## config.mk

```make
export PLATFORM = ihp-sg13g2
export DESIGN_NAME = alu_seq_obf
export DESIGN_NICKNAME = d
export VERILOG_FILES = /design/src/rtl/alu_seq_obf.sv
export SDC_FILE = /design/constraint.sdc
export NUM_CORES = 1
export LEC_CHECK = 0
export BUFFER_PORTS_ARGS = -buffer_cell sg13g2_buf_2
export CAP_MARGIN = 10
export CORE_MARGIN = 20
export CORE_UTILIZATION = 48
export CTS_CLUSTER_DIAMETER = 150
export DETAILED_ROUTE_END_ITERATION = 8
export GPL_TIMING_DRIVEN = 1
export PLACE_DENSITY = 0.88
export SLEW_MARGIN = 10
export SYNTH_ARGS = -nofsm -noshare
export SYNTH_HDL_FRONTEND = slang
export SYNTH_SLANG_ARGS = --single-unit
```

## constraint.sdc

```tcl
create_clock -name clk -period 4.5 [get_ports clk]
set_clock_uncertainty 0.1 [all_clocks]
set_input_delay 0.9 -clock clk [delete_from_list [all_inputs] [get_ports clk]]
set_output_delay 0.9 -clock clk [all_outputs]
set_load 0.02 [all_outputs]
```

## src/rtl/alu_seq_obf.sv

```systemverilog
// alu_seq_obf: sequential locked ALU with an iterative shift-add multiplier.
//
// On acceptance of a transaction the working key (locking_key[W+1:0]) is captured,
// the locked ALU result (out1/cout) is computed and registered, and a W-cycle
// shift-add multiplication of in3 by the key-unmasked constant is started. The
// results are presented with out_valid until the consumer asserts out_ready.
//
// Ports:
//   clk          rising-edge clock
//   rst_n        synchronous active-low reset
//   in_valid     operands/op valid
//   in_ready     block can accept a transaction (registered state only)
//   op           requested (locked) operation
//   in1, in2     ALU operands
//   in3          multiplicand
//   locking_key  key; only bits [W+1:0] are used
//   out_valid    results valid
//   out_ready    consumer accepts results
//   out1         ALU result, W bits
//   cout         carry (add) / borrow (sub); 0 for logic ops
//   out2         in3 * effective constant, modulo 2^W
module alu_seq_obf #(
  parameter int unsigned W            = 8,
  parameter int unsigned LK_W         = 255,
  parameter logic [W-1:0] LOCKED_CONST = W'(8'hD6)
) (
  input  logic            clk,
  input  logic            rst_n,
  input  logic            in_valid,
  output logic            in_ready,
  input  logic [1:0]      op,
  input  logic [W-1:0]    in1,
  input  logic [W-1:0]    in2,
  input  logic [W-1:0]    in3,
  input  logic [LK_W-1:0] locking_key,
  output logic            out_valid,
  input  logic            out_ready,
  output logic [W-1:0]    out1,
  output logic            cout,
  output logic [W-1:0]    out2
);

  localparam int unsigned CW = $clog2(W);
  localparam logic [CW-1:0] CntLast = CW'(W - 1);

  localparam logic [1:0] StIdle = 2'b00;
  localparam logic [1:0] StMul  = 2'b01;
  localparam logic [1:0] StDone = 2'b10;

  logic [1:0]    state_q, state_d;
  logic [CW-1:0] cnt_q, cnt_d;
  logic [W-1:0]  acc_q, acc_d;
  logic [W+1:0]  key_q, key_d;
  logic [W-1:0]  in3_q, in3_d;
  logic [W-1:0]  out1_q, out1_d;
  logic          cout_q, cout_d;
  logic [W-1:0]  out2_q, out2_d;

  logic [W+1:0] wk;
  logic [1:0]   eop;
  logic [W:0]   sum_ext;
  logic [W:0]   diff_ext;
  logic [W-1:0] alu_res;
  logic         alu_cout;
  logic [W-1:0] c_eff;
  logic [W-1:0] addend;
  logic [W-1:0] acc_sum;

  assign wk  = locking_key[W+1:0];
  assign eop = op ^ wk[1:0];

  // Key bits above the working key are intentionally ignored.
  if (LK_W > W + 2) begin : g_unused_key
    logic unused_key_bits;
    assign unused_key_bits = ^locking_key[LK_W-1:W+2];
  end

  // ALU operates on live inputs; its result is only captured on accept.
  always_comb begin
    sum_ext  = {1'b0, in1} + {1'b0, in2};
    diff_ext = {1'b0, in1} - {1'b0, in2};
    alu_res  = '0;
    alu_cout = 1'b0;
    case (eop)
      2'b00: begin
        alu_res  = sum_ext[W-1:0];
        alu_cout = sum_ext[W];
      end
      2'b01: begin
        alu_res  = diff_ext[W-1:0];
        alu_cout = diff_ext[W];  // borrow: set when in1 < in2
      end
      2'b10:   alu_res = in1 & in2;
      default: alu_res = in1 | in2;
    endcase
  end

  // Multiplier uses the captured key so in-flight key changes have no effect.
  assign c_eff   = LOCKED_CONST ^ key_q[W+1:2];
  assign addend  = c_eff[cnt_q] ? (in3_q << cnt_q) : '0;
  assign acc_sum = acc_q + addend;

  always_comb begin
    state_d = state_q;
    cnt_d   = cnt_q;
    acc_d   = acc_q;
    key_d   = key_q;
    in3_d   = in3_q;
    out1_d  = out1_q;
    cout_d  = cout_q;
    out2_d  = out2_q;
    case (state_q)
      StIdle: begin
        if (in_valid) begin
          key_d   = wk;
          in3_d   = in3;
          out1_d  = alu_res;
          cout_d  = alu_cout;
          acc_d   = '0;
          cnt_d   = '0;
          state_d = StMul;
        end
      end
      StMul: begin
        acc_d = acc_sum;
        cnt_d = cnt_q + 1'b1;
        if (cnt_q == CntLast) begin
          cnt_d   = '0;
          out2_d  = acc_sum;
          state_d = StDone;
        end
      end
      StDone: begin
        if (out_ready) begin
          state_d = StIdle;
        end
      end
      default: state_d = StIdle;
    endcase
  end

  always_ff @(posedge clk) begin
    if (!rst_n) begin
      state_q <= StIdle;
      cnt_q   <= '0;
      acc_q   <= '0;
      key_q   <= '0;
      in3_q   <= '0;
      out1_q  <= '0;
      cout_q  <= 1'b0;
      out2_q  <= '0;
    end else begin
      state_q <= state_d;
      cnt_q   <= cnt_d;
      acc_q   <= acc_d;
      key_q   <= key_d;
      in3_q   <= in3_d;
      out1_q  <= out1_d;
      cout_q  <= cout_d;
      out2_q  <= out2_d;
    end
  end

  assign in_ready  = (state_q == StIdle);
  assign out_valid = (state_q == StDone);
  assign out1      = out1_q;
  assign cout      = cout_q;
  assign out2      = out2_q;

endmodule

```

==> results.txt, run 1 <==
Status: finished clean
Synth cell types: 33
Worst setup SP type: flip-flop
Synth Flop Type: dfrbpq_1
DR WL Metal3: 6330 microns
Area delta synth->final: 11.8%
First-pass GRT wire length: 23500 microns
GRT overflow: 0
Initial antenna violation count: 0
Fmax: 420 MHz
Starting Density: 0.496
Most common cell after layout, fill and taps aside: nand2_1
Core ar.: 14100 sq um
Number of global-route vias before repair: 3910
H-tree levels: 3
Drt pass-1 iters: 4
HP Class: reg2reg
Fin area: 7790 sq um
ANT cells: 0
Final nets: 933
Buf+Inv Stages, Crit Path: 3
Fin. Hold Viols: 0
Post-cts sizing count: 0
Max Cap Violations: 0
Routed vias/inst: 6.28
Sequential share of power: 0.633
Max incr delay on CP: 0.30 ns
Crit path kind: reg2reg
Post-route DRC: 0
#FFs+latches synth: 46
Crit path DAT: 2.36 ns
Setup TNS Final: 0 ns
Synth top area share: 0.323
DP Area: 7650 sq um
VDD IR-drop max: 0.00195 V
Clock Pin Slew Worst Setup and Hold Paths: 0.04 ns
Endpoints failing setup: 0
DP HPWL: 12100 microns
Metal4 wire len: 616 microns
Chip Width: 161 microns
# fillers: 818
Clock buffer depth: 2
Switch share: 0.226
Setup repair after global routing missed its margin: false
Critical-path top delay cell: a221oi_1
Commonest cells after routing, fill and taps aside: nand2_1, buf_2, a21oi_1, o21ai_1
Synth area leader: dfrbpq_1
Max Used Layer: Metal5
Max-fanout violation count: 0
Sequential area share after synthesis: 0.323
Root Driver: buf_4
TritonCTS Sinks: 46
Hold buffers post-CTS: 0
Type of destination of the critical path: flip-flop
Comb pwr share: 0.187
Die ar.: 25800 sq um
Total GRT Usage: 0.0766
Min Clock Period, post-route: 2.38 ns
Worst Path Max Fanout: 8
Tap Cells: 0
Routed WL per cell: 22.8 microns
Clk Latency, worst-skew pair: 0.24 ns
Relative slew slack: 0.855
Pin count of the biggest net entering global routing: 9
Pwr/cell area: 119 nW/um^2
Worst Path Required: 4.48 ns
DRT iter0 DRCs: 345
Vias: 4067
Synthesized area per cell: 12.7 sq um
Synthesized instance count: 547
Post-route antenna net violation count: 0
Post-CTS Setup Bufs: 0
Crit-path cells: buf_1 > buf_1 > inv_1 > a22oi_1 > o21ai_1 > a221oi_1 > a22oi_1 > nor4_2 > nand2_1 > a221oi_1
Leakage: 420 nW
TritonCTS Buffers: 9
Slew @ Worst Pin: 0.363 ns
Sw Pwr: 0.209 mW
Largest cells by area after synthesis: dfrbpq_1, nand2_1, a21oi_1
Internal power: 0.714 mW
IO buf count: 58
GPL Wtd Cong: 0.528
Share of layout cells above drive strength 1: 0.108
Final period utilization: 0.529
Row count: 31
Die Y: 161 microns
Post-Place Setup Slack: 1.96 ns
Top delay family on crit path: compound AO/OA/AOI/OAI gates
Clock Power Share: 0.180
I/O Pins: 304
Worst path setup slack after routing: 2.12 ns
Finished Layout Cells: 648
DRT Wirelength: 14800 microns
Max-slew violation count: 0
Mapped cell area: 6970 sq um
Ys Warns: 1
DP Cell Count: 637
Wire length on Metal2: 7840 microns
CTS tree: built
==> cells in the mapped netlist (9+ instances only) <==
master / n
a21o_1: 9
a21oi_1: 57
a221oi_1: 16
a22oi_1: 12
and2_1: 16
buf_1: 37
dfrbpq_1: 46
inv_1: 28
nand2_1: 81
nand2b_1: 13
nand3_1: 27
nor2_1: 43
nor3_1: 20
nor4_1: 11
o21ai_1: 51
or2_1: 10
==> kinds of logic (layout without fill, tap and decap cells) <==
logic type,after synthesis,in the layout,synth area share
muxes,11,11,0.0372
and+or+nand+nor,258,258,0.323
AOI/OAI and AO/OA,147,147,0.213
DFF,46,46,0.323
buffers and inverters,74,130,0.0812
other,1,46,0.00104
xor gates and xnor gates,10,10,0.0208
==> registers in the layout, summed over array words and instances (netlist names) <==
register and flops:
acc_q 8, in3_q 8, key_q 8, out1 8, out2 8, cnt_q 3, state_q 2, cout 1
==> power by group through the flow <==
stage	clock network (mW)	registers [mW]	logic, mW
2_1_floorplan	0	0.591	0.121
6_report	0.167	0.584	0.173
4_1_cts	0.172	0.584	0.169
3_5_place_dp	0	0.592	0.168
3_3_place_gp	0	0.591	0.161
5_1_grt	0.187	0.585	0.189
==> per-layer routing <==
layer,vias up,global-route usage
Metal5,-,0
Metal1,2108,-
Metal4,3,0
Metal2,1828,0.199
Metal3,128,0.117
==> worst register-to-register path, stage by stage (launching register included) <==
cell,delay [ns]
dfrbpq_1,0.25
buf_1,0.20
buf_1,0.19
inv_1,0.20
a22oi_1,0.16
o21ai_1,0.16
a221oi_1,0.30
a22oi_1,0.16
nor4_2,0.23
nand2_1,0.09
a221oi_1,0.19
==> worst paths after layout <==
path	from	endpoint	slack, ns	cells past startpoint
setup / recovery	cnt_q[0]$_SDFFE_PN0P_	acc_q[5]$_SDFFE_PN0P_	2.12	10
hold / removal	out2[5]$_SDFFE_PN0P_	out2[5]$_SDFFE_PN0P_	0.19	2
setup reg to reg	cnt_q[0]$_SDFFE_PN0P_	acc_q[5]$_SDFFE_PN0P_	2.12	10
hold reg to reg	out2[5]$_SDFFE_PN0P_	out2[5]$_SDFFE_PN0P_	0.19	2
==> metrics by stage <==
step                      hold slack [ns]  utilization  power [mW]
after floorplan                     0.177            -       0.713
after detailed placement            0.185        0.544       0.760
after global placement              0.181        0.544       0.752
after global routing                0.223        0.554       0.961
final                               0.193        0.554       0.924
after CTS                           0.198        0.554       0.926
==> final cells by class <==
cell class	count	area (sq um)	area share
clock buffer	9	131	0.0168
clock inverter	2	10.9	0.00140
inverter	28	152	0.0196
multi-input combinational	426	4140	0.532
sequential	46	2250	0.289
tie	46	334	0.0429
timing repair buffer	91	766	0.0983
No activity file was read; power rests on OpenSTA's default activity.
==> run 2: changes to the inputs <==
--- a/config.mk
+++ b/config.mk
@@ -8,11 +8,11 @@
 export BUFFER_PORTS_ARGS = -buffer_cell sg13g2_buf_2
 export CAP_MARGIN = 10
 export CORE_MARGIN = 20
-export CORE_UTILIZATION = 48
+export CORE_UTILIZATION = 40
 export CTS_CLUSTER_DIAMETER = 150
 export DETAILED_ROUTE_END_ITERATION = 8
 export GPL_TIMING_DRIVEN = 1
-export PLACE_DENSITY = 0.88
+export PLACE_DENSITY = 0.78
 export SLEW_MARGIN = 10
 export SYNTH_ARGS = -nofsm -noshare
 export SYNTH_HDL_FRONTEND = slang
==> constraint.sdc (replaced) <==
create_clock -name clk -period 2 [get_ports clk]
set_clock_uncertainty 0.1 [all_clocks]
set_input_delay 0.4 -clock clk [delete_from_list [all_inputs] [get_ports clk]]
set_output_delay 0.4 -clock clk [all_outputs]
set_load 0.02 [all_outputs]
==> results.txt, run 2 (synthesized netlist as in run 1, its figures left out) <==
Fin. Hold Viols: 0 (unchanged)
Final nets: 953 (+2.1%)
Die Y: 172 microns (+7.2%)
First-pass GRT wire length: 23400 microns (-0.18%)
Clock Pin Slew Worst Setup and Hold Paths: 0.05 ns (about the same)
Most frequent cell on the critical path: a221oi_1
Worst setup path startpoint: cnt_q[0]$_SDFFE_PN0P_
Pwr/cell area: 261 nW/um^2 (+120%)
Fmax: 535 MHz (+27%)
I/O Pins: 304 (unchanged)
Reg-to-reg startpoint: cnt_q[0]$_SDFFE_PN0P_
Setup TNS Final: 0 ns (unchanged)
Final period utilization: 0.935 (+0.406)
DP HPWL: 12300 microns (+1.8%)
Clk Latency, worst-skew pair: 0.24 ns (about the same)
Final Power: 2.08 mW (+130%)
DRT iter0 DRCs: 271 (-21%)
Row count: 34 (+9.7%)
ANT cells: 0 (unchanged)
R2R setup slack: 0.13 ns (-1.99 ns)
CTS tree: built
Crit path DAT: 1.88 ns (-0.48 ns)
Max incr delay on CP: 0.27 ns (-0.03 ns)
Endpoints failing setup: 0 (unchanged)
# fillers: 1052 (+29%)
Max Cap Violations: 0 (unchanged)
Hold buffers post-CTS: 0 (unchanged)
Chip Width: 172 microns (+7.2%)
Relative slew slack: 0.848 (-0.00725)
H-tree levels: 3 (unchanged)
Initial antenna violation count: 0 (unchanged)
Starting Density: 0.412 (-0.0833)
IO buf count: 58 (unchanged)
Worst setup SP type: flip-flop
Tap Cells: 0 (unchanged)
HP Class: reg2reg
Routed WL per cell: 22.3 microns (-2.4%)
Post-route antenna net violation count: 0 (unchanged)
Fin area: 7960 sq um (+2.2%)
Post-route DRC: 0 (unchanged)
Most common cell after layout, fill and taps aside: nand2_1
Root Driver: buf_4
DRT Wirelength: 14900 microns (+0.66%)
Max-slew violation count: 0 (unchanged)
Worst Path Required: 2.01 ns (-2.47 ns)
Leakage: 586 nW (+40%)
Min Clock Period, post-route: 1.87 ns (-0.511 ns)
VDD IR-drop max: 0.00511 V (+160%)
Top delay family on crit path: compound AO/OA/AOI/OAI gates
Worst Path Max Fanout: 8 (unchanged)
Max-fanout violation count: 0 (unchanged)
Routed vias/inst: 6.18 (-1.5%)
Status: finished clean
Register Area: 2250 sq um (unchanged)
Worst reg-to-reg path cell count: 10 (unchanged)
Slew @ Worst Pin: 0.381 ns (+0.0182 ns)
Total GRT Usage: 0.0685 (-0.00813)
Commonest cells after routing, fill and taps aside: nand2_1, buf_2, a21oi_1, o21ai_1, buf_1
DP Cell Count: 651 (+2.2%)
Crit path kind: reg2reg
GPL Wtd Cong: 0.529 (+0.19%)
Finished Layout Cells: 668 (+3.1%)
Critical-path top delay cell: a221oi_1
Worst path depth: 10 (unchanged)
Number of global-route vias before repair: 3924 (+0.36%)
Area delta synth->final: 14.2%
CP endpoint: acc_q[7]$_SDFFE_PN0P_
Clock buffer depth: 2 (unchanged)
TritonCTS Buffers: 9 (unchanged)
TritonCTS Sinks: 46 (unchanged)
Core ar.: 16900 sq um (+20%)
Type of destination of the critical path: flip-flop
Crit-path cells: buf_8 > or2_1 > a22oi_1 > o21ai_1 > a221oi_1 > a221oi_1 > buf_2 > or4_1 > and4_1 > a21oi_2
Multi-input logic area: 4140 sq um (unchanged)
Hold WS: 0.197 ns (+0.00375 ns)
DP Area: 7770 sq um (+1.6%)
GRT overflow: 0 (unchanged)
Die ar.: 29600 sq um (+15%)
Vias: 4130 (+1.5%)
Share of layout cells above drive strength 1: 0.112 (+0.00425)
Drt pass-1 iters: 5 (+1)
Pin count of the biggest net entering global routing: 9 (unchanged)
R2r endpoint: acc_q[7]$_SDFFE_PN0P_
Buf+Inv Stages, Crit Path: 2 (-1)
run 2: how the worst min path moves through the flow:
stage / cells past startpoint / slack [ns] / start / end
after detailed placement: 2 / 0.19 / out2[1]$_SDFFE_PN0P_ / out2[1]$_SDFFE_PN0P_
after global routing: 3 / 0.21 / locking_key[4] / key_q[4]$_SDFFE_PN0P_
after floorplan: 2 / 0.18 / key_q[7]$_SDFFE_PN0P_ / key_q[7]$_SDFFE_PN0P_
after CTS: 2 / 0.20 / out2[1]$_SDFFE_PN0P_ / out2[1]$_SDFFE_PN0P_
final: 2 / 0.20 / out2[1]$_SDFFE_PN0P_ / out2[1]$_SDFFE_PN0P_
after global placement: 2 / 0.18 / out2[5]$_SDFFE_PN0P_ / out2[5]$_SDFFE_PN0P_
run 2: repair_timing:
item,in CTS,in global routing
setup buffers,0,6
endpoints found under the setup margin,0,4
endpoints found under the hold margin,0,0
gates resized for setup,0,1
run 2: worst min-delay path, cell delays in order, from the launching register on:
cell and delay, ns:
dfrbpq_1 0.18, nand2_1 0.03, a21oi_1 0.05
run 2: per-stage QoR:
| step | setup WS, ns | utilization |
|---|---|---|
| floorplan | 0.264 | - |
| global placement | 0.109 | 0.460 |
| detailed placement | 0.0543 | 0.460 |
| CTS | 0.0625 | 0.468 |
| global route | -0.00239 | 0.471 |
| finish | 0.130 | 0.471 |
run 2: area by class of cell:
class                      instances  share of cell area
clock inverter                     2             0.00137
timing repair buffer             111               0.117
tie                               46              0.0419
multi-input combinational        426               0.521
sequential                        46               0.283
inverter                          28              0.0191
clock buffer                       9              0.0164
run 2: power by group:
group | internal [mW] | total (mW) | switching (mW)
clock network | 0.168 | 0.366 | 0.197
registers | 1.29 | 1.32 | 0.0239
logic | 0.154 | 0.396 | 0.241
total | 1.62 | 2.08 | 0.462
run 2: per-layer routing:
metal	wire length, microns	part of all wire	vias to the layer above	GRT usage
Metal1	-	-	2151	-
Metal2	7680	0.52	1853	0.172
Metal3	6560	0.44	126	0.108
Metal4	647	0.043	0	0.00203
Metal5	0	0	-	0
